==> src/rtl/async_step_batcher.sv <==
`default_nettype none
// +----------------------------------------------------------------------------+
// | Module  : async_step_batcher                                               |
// | Brief   : Per-channel step accumulation, round-robin batched transfers and |
// |           periodic host result polling. Optional macro                     |
// |           ASYNC_BATCH_DRAIN_EN flushes residual counts before halting.     |
// | Revision: 1.0 - initial release                                            |
// +----------------------------------------------------------------------------+
module async_step_batcher #(
    parameter int NUM_CH       = 4,
    parameter int STEP_WIDTH   = 8,
    parameter int ACC_WIDTH    = 16,
    parameter int FLUSH_THRESH = 64,
    parameter int FETCH_PERIOD = 5000,
    parameter int CH_W         = (NUM_CH > 1) ? $clog2(NUM_CH) : 1
) (
    input  logic                         clock,
    input  logic                         reset,
    input  logic [NUM_CH*STEP_WIDTH-1:0] step,
    output logic                         out_valid,
    input  logic                         out_ready,
    output logic [CH_W-1:0]              out_ch,
    output logic [ACC_WIDTH-1:0]         out_count,
    output logic                         poll_req,
    input  logic                         poll_ack,
    input  logic                         poll_result,
    output logic                         simv_result,
    output logic                         overflow,
    output logic                         busy
);

    localparam int                   c_timer_w  = $clog2(FETCH_PERIOD);
    localparam logic [c_timer_w-1:0] c_timer_last = c_timer_w'(FETCH_PERIOD - 1);
    localparam logic [ACC_WIDTH-1:0] c_acc_max  = '1;
    localparam logic [ACC_WIDTH-1:0] c_thresh   = ACC_WIDTH'(FLUSH_THRESH);

    typedef enum logic [1:0] {
        ST_RUN   = 2'd0,
        ST_POLL  = 2'd1,
        ST_DRAIN = 2'd2,
        ST_DONE  = 2'd3
    } state_t;

    state_t               state_q,       state_d;
    logic [c_timer_w-1:0] timer_q,       timer_d;
    logic [CH_W-1:0]      rr_ptr_q,      rr_ptr_d;
    logic [ACC_WIDTH-1:0] acc_q [NUM_CH];
    logic [ACC_WIDTH-1:0] acc_d [NUM_CH];
    logic                 out_valid_q,   out_valid_d;
    logic [CH_W-1:0]      out_ch_q,      out_ch_d;
    logic [ACC_WIDTH-1:0] out_count_q,   out_count_d;
    logic                 poll_req_q,    poll_req_d;
    logic                 simv_result_q, simv_result_d;
    logic                 overflow_q,    overflow_d;

    logic                 w_accept;
    logic                 w_drain;
    logic                 w_hs;
    logic                 w_ack_done;
    logic                 w_can_sel;
    logic                 w_found;
    logic                 w_load;
    logic                 w_all_zero;
    logic [CH_W-1:0]      w_sel;
    logic [CH_W-1:0]      w_idx_ch;
    logic [NUM_CH-1:0]    w_elig;
    logic [ACC_WIDTH-1:0] w_step_ext;
    logic [ACC_WIDTH:0]   w_sum;
    int                   w_idx;

    always_comb begin
        state_d       = state_q;
        timer_d       = timer_q;
        rr_ptr_d      = rr_ptr_q;
        out_valid_d   = out_valid_q;
        out_ch_d      = out_ch_q;
        out_count_d   = out_count_q;
        simv_result_d = simv_result_q;
        overflow_d    = overflow_q;
        w_found       = 1'b0;
        w_sel         = '0;
        w_idx         = 0;
        w_idx_ch      = '0;
        w_step_ext    = '0;
        w_sum         = '0;
        w_elig        = '0;
        w_all_zero    = 1'b1;

        w_accept   = (state_q == ST_RUN) || (state_q == ST_POLL);
        w_drain    = (state_q == ST_DRAIN);
        w_hs       = out_valid_q && out_ready;
        w_ack_done = (state_q == ST_POLL) && poll_ack && poll_result;

        for (int c = 0; c < NUM_CH; c++) begin
            if (acc_q[c] != '0) begin
                w_all_zero = 1'b0;
            end
            if (w_accept) begin
                w_elig[c] = (acc_q[c] >= c_thresh);
            end else if (w_drain) begin
                w_elig[c] = (acc_q[c] != '0);
            end
        end

        // Without drain, the terminating ack must not launch a fresh transfer.
`ifdef ASYNC_BATCH_DRAIN_EN
        w_can_sel = !out_valid_q || w_hs;
`else
        w_can_sel = (!out_valid_q || w_hs) && !w_ack_done;
`endif

        for (int k = 0; k < NUM_CH; k++) begin
            w_idx = int'(rr_ptr_q) + k;
            if (w_idx >= NUM_CH) begin
                w_idx = w_idx - NUM_CH;
            end
            w_idx_ch = CH_W'(w_idx);
            if (!w_found && w_elig[w_idx_ch]) begin
                w_found = 1'b1;
                w_sel   = w_idx_ch;
            end
        end
        w_load = w_can_sel && w_found;

        for (int c = 0; c < NUM_CH; c++) begin
            acc_d[c]   = acc_q[c];
            w_step_ext = {{(ACC_WIDTH-STEP_WIDTH){1'b0}}, step[c*STEP_WIDTH +: STEP_WIDTH]};
            w_sum      = {1'b0, acc_q[c]} + {1'b0, w_step_ext};
            if (w_load && (w_sel == CH_W'(c))) begin
                acc_d[c] = w_accept ? w_step_ext : '0;
            end else if (w_accept) begin
                if (w_sum[ACC_WIDTH]) begin
                    acc_d[c]   = c_acc_max;
                    overflow_d = 1'b1;
                end else begin
                    acc_d[c] = w_sum[ACC_WIDTH-1:0];
                end
            end
        end

        if (w_hs) begin
            out_valid_d = 1'b0;
        end
        if (w_load) begin
            out_valid_d = 1'b1;
            out_ch_d    = w_sel;
            out_count_d = acc_q[w_sel];
            rr_ptr_d    = (int'(w_sel) == NUM_CH - 1) ? '0 : w_sel + 1'b1;
        end

        case (state_q)
            ST_RUN: begin
                if (timer_q == c_timer_last) begin
                    timer_d = '0;
                    state_d = ST_POLL;
                end else begin
                    timer_d = timer_q + 1'b1;
                end
            end
            ST_POLL: begin
                if (poll_ack) begin
                    if (poll_result) begin
                        simv_result_d = 1'b1;
`ifdef ASYNC_BATCH_DRAIN_EN
                        state_d = ST_DRAIN;
`else
                        state_d = ST_DONE;
                        for (int c = 0; c < NUM_CH; c++) begin
                            acc_d[c] = '0;
                        end
`endif
                    end else begin
                        state_d = ST_RUN;
                    end
                end
            end
            ST_DRAIN: begin
                if (w_all_zero && (!out_valid_q || w_hs)) begin
                    state_d = ST_DONE;
                end
            end
            default: begin
                state_d = ST_DONE;
            end
        endcase

        poll_req_d = (state_d == ST_POLL);
    end

    always_ff @(posedge clock) begin
        if (!reset) begin
            state_q       <= ST_RUN;
            timer_q       <= '0;
            rr_ptr_q      <= '0;
            out_valid_q   <= 1'b0;
            out_ch_q      <= '0;
            out_count_q   <= '0;
            poll_req_q    <= 1'b0;
            simv_result_q <= 1'b0;
            overflow_q    <= 1'b0;
            for (int c = 0; c < NUM_CH; c++) begin
                acc_q[c] <= '0;
            end
        end else begin
            state_q       <= state_d;
            timer_q       <= timer_d;
            rr_ptr_q      <= rr_ptr_d;
            out_valid_q   <= out_valid_d;
            out_ch_q      <= out_ch_d;
            out_count_q   <= out_count_d;
            poll_req_q    <= poll_req_d;
            simv_result_q <= simv_result_d;
            overflow_q    <= overflow_d;
            for (int c = 0; c < NUM_CH; c++) begin
                acc_q[c] <= acc_d[c];
            end
        end
    end

    assign out_valid   = out_valid_q;
    assign out_ch      = out_ch_q;
    assign out_count   = out_count_q;
    assign poll_req    = poll_req_q;
    assign simv_result = simv_result_q;
    assign overflow    = overflow_q;
    assign busy        = out_valid_q || !w_all_zero;

endmodule
`default_nettype wire

==> config.mk <==
export PLATFORM = asap7
export DESIGN_NAME = async_step_batcher
export DESIGN_NICKNAME = d
export VERILOG_FILES = /design/src/rtl/async_step_batcher.sv
export SDC_FILE = /design/constraint.sdc
export NUM_CORES = 1
export LEC_CHECK = 0
export ABC_AREA = 1
export ABC_CLOCK_PERIOD_IN_PS = 490
export CAP_MARGIN = 20
export CORE_ASPECT_RATIO = 0.75
export CORE_MARGIN = 2
export CORE_UTILIZATION = 40
export CORNER = TC
export CTS_BUF_LIST = BUFx8_ASAP7_75t_R
export DETAILED_ROUTE_END_ITERATION = 12
export DONT_BUFFER_PORTS = 1
export GPL_ROUTABILITY_DRIVEN = 1
export GPL_TIMING_DRIVEN = 0
export PLACE_DENSITY = 0.68
export SLEW_MARGIN = 20
export SYNTH_ARGS = -nofsm -noshare
export SYNTH_HDL_FRONTEND = slang
export SYNTH_SLANG_ARGS = --single-unit
==> constraint.sdc <==
# times in ps, capacitances in fF
create_clock -name clock -period 490 [get_ports clock]
set_input_delay 49 -clock clock [delete_from_list [all_inputs] [get_ports clock]]
set_output_delay 49 -clock clock [all_outputs]
set_load 2 [all_outputs]
==> results of run 1 <==
## power breakdown
group,internal (mW),switching [mW],leakage (nW)
clock,0.0726,0.0866,2.67
combinational,0.568,0.964,80.4
sequential,0.367,0.0578,23.5
total,1.01,1.11,107
## kinds of logic after synthesis
family | Yosys count
buffers and inverters | 182
and+or+nand+nor | 372
DFF | 103
AOI/OAI and AO/OA | 285
xor gates and xnor gates | 38
adders and majority gates | 13
## state kept, by name, summed over array words and instances (netlist names)
name,flops
out_valid,1
simv_result,1
overflow,1
rr_ptr_q,2
poll_req,1
state_q,2
out_count,16
acc_q,64
timer_q,13
out_ch,2
## critical path: stages (launching register included)
cell	delay [ps]
DFFHQNx1	51
BUFx3	27
BUFx2	44
OAI21x1	30
AOI21x1	32
OAI21x1	22
NAND2x1	36
NOR3x1	30
NAND2x1	20
OAI21x1	28
BUFx4f	37
BUFx3	36
AOI21x1	19
NOR3x1	24
AOI21x1	15
## worst min path at each step
stage	endpoint	start	slack (ps)
3_3_place_gp	timer_q[9]	timer_q[9]	55
6_report	out_valid	out_ready	9
3_5_place_dp	timer_q[9]	timer_q[9]	55
2_1_floorplan	timer_q[9]	timer_q[9]	53
4_1_cts	out_valid	out_ready	6
5_1_grt	out_valid	out_ready	7
## what timing repair did
item	4_1_cts	5_1_grt
endpoints found under the hold margin	20	0
pin swaps	7	12
setup buffers	11	24
setup endpoints to repair	67	67
resized for setup	10	17
hold buffers	20	0
## per-stage QoR
step | cell area [um2] | utilization, % | setup WS (ps) | cells
CTS | 123 | 43.9 | -2.21 | 1146
detailed placement | 118 | 42.2 | -36.0 | 1099
global placement | 118 | 42.2 | -31.1 | 1099
floorplan | 115 | - | 11.9 | 993
finish | 125 | 44.8 | 9.90 | 1170
global route | 125 | 44.8 | -1.22 | 1170
## cell usage in the layout, fill, tap and decap left out
cell type,Yosys,layout
INVx1,140,137
NAND2x1,136,133
NOR2x1,100,100
DFFHQNx1,103,93
AOI21x1,77,77
OAI21x1,57,57
OA21x2,49,49
AO21x1,45,45
BUFx2,27,43
AND2x2,43,42
BUFx3,4,40
AND3x1,36,34
AO22x1,23,23
XNOR2x2,21,21
OAI22x1,18,18
XOR2x2,17,17
OR3x1,15,15
INVx2,5,13
FAx1,12,12
NAND2x2,7,10
DFFHQNx2,0,10
BUFx8,0,10
AOI22x1,8,8
OR2x2,7,7
AND4x1,6,6
AND5x1,6,6
NOR2x2,6,6
BUFx6f,4,5
OA211x2,5,5
NOR3x1,5,5
BUFx4f,1,3
OR4x1,2,2
INVx3,1,2
AO32x1,2,2
AND3x2,0,2
NAND3x1,2,2
OR3x2,1,1
MAJx2,1,1
AO221x1,1,1
AND2x4,0,1
## final cells by class
cell class | instances | area share (%)
buffer | 36 | 2.51
clock buffer | 10 | 1.40
clock inverter | 6 | 0.268
inverter | 146 | 5.25
multi-input combinational | 708 | 60.3
sequential | 103 | 24.1
tap | 106 | 2.47
timing repair buffer | 55 | 3.66
## per-layer routing
metal | share of wire (%) | global-route usage [%] | wire length (um)
M7 | 0 | 0 | 0
M6 | 0 | 0 | 0
M5 | 3.2 | 1.83 | 91
M4 | 12 | 2.77 | 340
M3 | 44 | 14.1 | 1260
M2 | 41 | 19.6 | 1180
==> impl_metrics.ini, run 1 <==
[status]
outcome = finished, final reports clean

[sta]
maxSlewViolCount = 0
fin_hold_ws_ps = 8.92
worst_pin_slew_ps = 138
hold_violations = 0
max_freq_mhz = 2080
post-route-period-util_pct = 98.0
max_slew_margin_pct = 56.9
setup_viol = 0
setup_tns_ps = 0
period_needed_ps = 480
final.setup_skew_ps = 4.67

[synth]
synth_cells = 993
ys_ff_latch = 103
synth_xor_xnor_area_share_pct = 5.31
yosys.area.top_type = DFFHQNx1
synth.top_cell.area_share_pct = 26.2
syn_area_per_cell_um2 = 0.115
yosys-top-cells-count = INVx1 (140), NAND2x1 (136), DFFHQNx1 (103)
async_reset_ff_share_pct = 0
synth_fp_nets = 1042
netlist_area_um2 = 115
yosys.area_share.simple_pct = 29.8
yosysSeqAreaShare_pct = 26.2
netlist_top_cells_area = DFFHQNx1 (26%), NAND2x1 (10%), AOI21x1 (7.8%)
yosysMostFrequentCell = INVx1
synth_cell_types = 36
synthFlopType = DFFHQNx1
synth_compound_area_share_pct = 28.2
synth_comb_area_leader = simple AND/OR/NAND/NOR gates
synth_fa_ha_area_share_pct = 2.25
ys_warn_count = 1

[worst_hold_path]
whs_path_depth = 2
worstHoldPathType = in2reg

[power_and_ir_drop]
power.total_mw = 2.12
p_per_area_nw_per_um2 = 16900
p_leak_nw = 107
peakVddDrop_mv = 5.19

[clock_network]
cts_made_buffers = 9
clk_latency_ps = 60
clkTransAtPathRegs_ps = 20
cts_buffer_depth = 2
cts.sinks = 103
root_buffer = BUFx8
cts_tree = built
htree_levels = 3

[drt]
drc = 0
wl_per_cell_um = 2.46
ant_nets = 0
vias_per_cell = 7.42
drtIter0Drc = 140
drt-total-wl_mm = 2.88
vias = 8683
firstDrtPassIters = 4

[floorplan]
dieWidth_um = 23.6
die_y_um = 18.7
initial_core_util_pct = 41.1
io_pins = 60
core_um2 = 279
dieArea_um2 = 440
rows = 53

[setup_path]
r2r-end = overflow
endpoint = overflow
cp-end-kind = flip-flop
critPathArrivalTime_ps = 524
crit_start = state_q[1]
crit_type = reg2reg
crit_required_ps = 534
timing.rr.start = state_q[1]
reg2regPathDepth = 14
start_kind = flip-flop
path_max_fanout = 10
reg2reg_setup_slack_ps = 10

[place]
place_hpwl_mm = 2.25
place_congestion = 0.591
portBuffers = 0

[global_routing]
grtUsageTotal_pct = 7.83
grt_pass1_wl_mm = 4.23
grt_pass1_vias = 7499
grt_overflow = 0
grt_max_degree = 16

[finish]
drive_gt1_share_pct = 27.1
antenna_cells = 0
fin_nets = 1108
final-seq-area_um2 = 30.2
fillers = 1435
synthToLayoutAreaGrowth_pct = 9.03
multi_input_area_um2 = 75.4

[flow_run]
maxCapViolations = 0
Power figures use the tool's default switching activity.
==> inputs of run 2 (changes only) <==
PLACE_DENSITY = unset   (was 0.68)
==> run 2 against run 1 <==
Fmax is 1.7% higher. Clock power is 5% higher. Largest power group unchanged. First-iteration DRC count is 47% higher. Sequential share of layout area hardly changed. Combinational power hardly changed. Sequential cell count stayed put. Clock skew is 0.41 ps lower. Via count is 2.5% lower. Clock-buffer cell count is 1 higher. Non-clock buffer count is 1 higher.
==> impl_metrics.ini, run 2 (synthesized netlist as in run 1, its figures left out) <==
[floorplan]
dieWidth_um = 23.6
rows = 53
die_y_um = 18.7
initial_core_util_pct = 41.1
io_pins = 60
core_um2 = 279
dieArea_um2 = 440

[setup_path]
timing.rr.start = acc_q[3][4]
crit_type = reg2reg
crit_start = acc_q[3][4]
crit_chain = NAND2x1 > NOR2x1 > NAND2x1 > OAI21x1 > AOI21x1 > OAI21x1 > NAND2x1 > NOR2x1 > AOI21x1 > AOI21x1 > BUFx2 > BUFx3 > AOI21x1 > NOR2x1 > AOI21x1
crit_family = compound AO/OA/AOI/OAI gates
slowest_delay_ps = 76
critPathBufInv = 2
critPathSlowestCell = DFFHQNx2
crit_required_ps = 535
path_max_fanout = 10
cp-end-kind = flip-flop
crit_top_cell = AOI21x1
start_kind = flip-flop
critPathArrivalTime_ps = 517

[clock_network]
root_buffer = BUFx8
clkTransAtPathRegs_ps = 20
cts_made_buffers = 9
cts_tree = built
cts.sinks = 103
htree_levels = 3
cts_buffer_depth = 2
clk_latency_ps = 59

[place]
place_hpwl_mm = 2.26
place_congestion = 0.587
place_area_um2 = 118
portBuffers = 0
place_ws_ps = -26.2
dp_cells = 1099

[sta]
period_needed_ps = 472
final.setup_skew_ps = 4.25
worst_pin_slew_ps = 141
fin_hold_ws_ps = 1.67
setup_viol = 0
setup_tns_ps = 0
fin_ws_ps = 18.0
post-route-period-util_pct = 96.3
hold_violations = 0
maxSlewViolCount = 0
max_freq_mhz = 2120
max_slew_margin_pct = 56.0

[finish]
final_cell_mix = INVx1 (137), NAND2x1 (131), NOR2x1 (100)
drive_gt1_share_pct = 27.3
synthToLayoutAreaGrowth_pct = 9.21
stdcell_area_um2 = 125
fillers = 1499
fin_util_pct = 44.9
multi_input_area_um2 = 75.5
fin_cells = 1170
largest_reg_flops = 64
final_common_cell = INVx1
antenna_cells = 0
fin_nets = 1109
final-seq-area_um2 = 30.2
top_register = acc_q

[drt]
ant_nets = 0
vias = 8466
drt-total-wl_mm = 2.88
vias_per_cell = 7.24
wl_per_cell_um = 2.46
firstDrtPassIters = 4
drc = 0
drtIter0Drc = 206

[worst_hold_path]
min-delay-start = step[0]
worstHoldPathType = in2reg

[global_routing]
grt_max_degree = 16
grt_pass1_vias = 7450
grt_pass1_wl_mm = 4.26
grt_overflow = 0
grtUsageTotal_pct = 7.88

[status]
outcome = finished, final reports clean

[flow_run]
maxCapViolations = 0

[power_and_ir_drop]
p_per_area_nw_per_um2 = 16900
peakVddDrop_mv = 4.44
p_leak_nw = 107
power.total_mw = 2.12
## run 2: cell types whose count changed in the layout (fill, tap and decap cells not counted), sizes merged
cell / delta
BUF: +2
INV: -2
## run 2: worst paths after layout
path / end / slack (ps) / cells past startpoint
setup reg to reg: out_count[7] / 18 / 15
hold / removal: acc_q[0][0] / 2 / 2
setup / recovery: out_count[7] / 18 / 15
hold reg to reg: timer_q[9] / 54 / 1
## run 2: layout make-up
cell class / instances / area share, %
plain buffers: 36 / 2.46
multi-input cells: 708 / 60.3
clock buffers: 11 / 1.54
repair buffers: 56 / 3.74
well taps: 106 / 2.47
flip-flops and latches: 103 / 24.1
inverters: 146 / 5.23
clock inverters: 4 / 0.210
## run 2: layer usage
| layer | vias up | global-route usage [%] | wire, um |
|---|---|---|---|
| M6 | 0 | 0 | 0 |
| M2 | 4619 | 19.9 | 1250 |
| M3 | 436 | 14.2 | 1260 |
| M1 | 3348 | - | - |
| M5 | 0 | 1.75 | 73 |
| M4 | 63 | 2.65 | 295 |
| M7 | - | 0 | 0 |
## run 2: power by group
| group | internal [mW] | total [mW] | leakage (nW) | switching, mW |
|---|---|---|---|---|
| registers | 0.367 | 0.425 | 23.5 | 0.0579 |
| clock network | 0.0790 | 0.167 | 2.88 | 0.0879 |
| logic | 0.567 | 1.53 | 80.5 | 0.959 |
## run 2: repair_timing
action,CTS,global route
setup buffers,10,27
gates resized for setup,4,22
hold buffers,19,0
hold endpoints to repair,19,0
endpoints found under the setup margin,59,69
pin swaps,7,17
==> inputs of run 3 (changes only) <==
CORE_UTILIZATION = 54   (was 40)
PLACE_DENSITY = 0.74   (was unset)
SLEW_MARGIN = 10   (was 20)
==> run 3 against run 2 <==
Sequential share of layout area decreased by 0.072 points. Critical path type unchanged. Register-to-register slack got worse by 6 ps. Utilization is 16 points higher. Non-clock buffer count is 8 higher. Sequential cell count is the same. Via count is 2.2% higher. Power is 0.24% higher. Clock-buffer cell count shrank 2. Fmax down 1.3%. Largest cell class unchanged.
==> impl_metrics.ini, run 3 (synthesized netlist as in run 1, its figures left out) <==
[status]
outcome = finished, final reports clean

[drt]
wl_m2_mm = 1.05
wl_per_cell_um = 2.28
wl_m3_mm = 1.22
wl_m4_um = 331
vias_per_cell = 7.43
vias = 8654
drtIter0Drc = 259
drc = 0
drt-total-wl_mm = 2.66
ant_nets = 0
firstDrtPassIters = 4

[sta]
max_freq_mhz = 2090
fin_ws_ps = 11.8
post-route-period-util_pct = 97.6
setup_viol = 0
period_needed_ps = 478
final.setup_skew_ps = 5.61
hold_violations = 0
maxSlewViolCount = 0
setup_tns_ps = 0
max_slew_margin_pct = 58.6
worst_pin_slew_ps = 133

[finish]
largest_reg_flops = 64
synthToLayoutAreaGrowth_pct = 9.64
antenna_cells = 0
final_common_cell = INVx1
top_register = acc_q
final_cell_mix = INVx1 (136), NAND2x1 (133), NOR2x1 (100)
drive_gt1_share_pct = 27.9
multi_input_area_um2 = 75.3
fin_nets = 1117
final-seq-area_um2 = 30.2
fillers = 1152

[power_and_ir_drop]
power.total_mw = 2.12
peakVddDrop_mv = 6.68
p_seq_share_pct = 20.0
p_switching_mw = 1.12
intPower_mw = 1.01
combPwrFrac_pct = 71.8
clockPowerShare_pct = 8.2
switching_share_pct = 52.5
p_per_area_nw_per_um2 = 16900
p_leak_nw = 108

[floorplan]
dieArea_um2 = 346
die_y_um = 16.6
initial_core_util_pct = 55.2
core_um2 = 208
dieWidth_um = 20.8
io_pins = 60
rows = 46

[setup_path]
timing.rr.start = acc_q[2][9]
path_max_fanout = 10
cp-end-kind = flip-flop
crit_type = reg2reg
start_kind = flip-flop
reg2reg_setup_slack_ps = 12
r2r-end = acc_q[3][6]
crit_required_ps = 542
reg2regPathDepth = 15
critPathArrivalTime_ps = 530

[clock_network]
cts_tree = built
cts.sinks = 103
cts_made_buffers = 9
htree_levels = 3
cts_buffer_depth = 2
clk_latency_ps = 59
root_buffer = BUFx8
clkTransAtPathRegs_ps = 23

[global_routing]
grt_max_degree = 20
grtUsageTotal_pct = 9.12
grt_overflow = 0
grt_pass1_wl_mm = 4.00
grt_pass1_vias = 7540

[worst_hold_path]
min_to = out_valid
whs_path_depth = 2
min-delay-start = out_ready
worstHoldPathType = in2reg

[place]
place_congestion = 0.610
portBuffers = 0
place_hpwl_mm = 2.09
place_ws_ps = -25.0

[flow_run]
maxCapViolations = 0
-- run 3: cell count changes in the layout (fill, tap and decap cells not counted), sizes merged --
cell,previous run,this run
INV,150,152
CKINVDC,0,1
BUF,103,109
-- run 3: repair_timing --
action                                  4_1_cts  5_1_grt
endpoints found under the hold margin        19        1
endpoints found under the setup margin       64       65
hold buffers                                 19        1
pin swaps                                     6        9
setup buffers                                11       33
resized for setup                             9       15
-- run 3: worst max path at each step --
stage                     start  depth (start not counted)           end  slack [ps]
floorplan           acc_q[0][0]                         16  acc_q[0][13]          12
global placement    acc_q[2][7]                         16   acc_q[0][3]         -22
detailed placement  acc_q[0][0]                         16  acc_q[0][13]         -25
CTS                 acc_q[3][0]                         16  acc_q[3][14]         0.7
global route        acc_q[0][0]                         17   acc_q[0][6]        -0.6
finish              acc_q[2][9]                         15   acc_q[3][6]          12
-- run 3: power groups by stage --
| stage | clock network [mW] | registers [mW] | logic (mW) |
|---|---|---|---|
| 6_report | 0.175 | 0.424 | 1.52 |
| 4_1_cts | 0.174 | 0.428 | 1.47 |
| 5_1_grt | 0.182 | 0.428 | 1.58 |
| 3_3_place_gp | 0 | 0.440 | 1.41 |
| 3_5_place_dp | 0 | 0.440 | 1.42 |
| 2_1_floorplan | 0 | 0.430 | 1.26 |
-- run 3: worst max-delay path, stage by stage (launching register included) --
cell	delay, ps
DFFHQNx1	68
NAND2x1	20
NOR2x1	16
NAND2x1	27
OAI21x1	23
AOI21x1	31
NOR2x1	28
NAND2x2	27
INVx1	21
NOR3x1	24
OAI21x1	23
BUFx6f	30
NOR2x2	29
AOI21x1	33
NAND2x2	46
OAI22x1	21
-- run 3: area by class of cell --
cell class                 instances  share of cell area (%)
clock inverter                     7                   0.754
timing repair buffer              64                    4.27
clock buffer                       9                    1.25
inverter                         146                    5.21
multi-input combinational        708                    59.9
buffer                            36                    2.45
sequential                       103                    24.0
tap                               92                    2.13
-- run 3: routing by layer --
layer	vias up	global-route usage (%)	share of wire [%]
M4	65	2.91	12
M3	530	17.3	46
M5	0	1.75	2.3
M1	3365	-	-
M2	4694	22.3	39
M7	-	0	0
M6	0	0	0
-- run 3: stage by stage --
stage          utilization, %  instance area (um2)  hold WS [ps]  std cells
4_1_cts                  58.9                  123         0.874       1131
6_report                 60.5                  126          7.62       1165
5_1_grt                  60.5                  126          5.80       1165
3_3_place_gp             56.4                  117          55.0       1085
2_1_floorplan               -                  115          52.7        993
3_5_place_dp             56.4                  117          54.7       1085
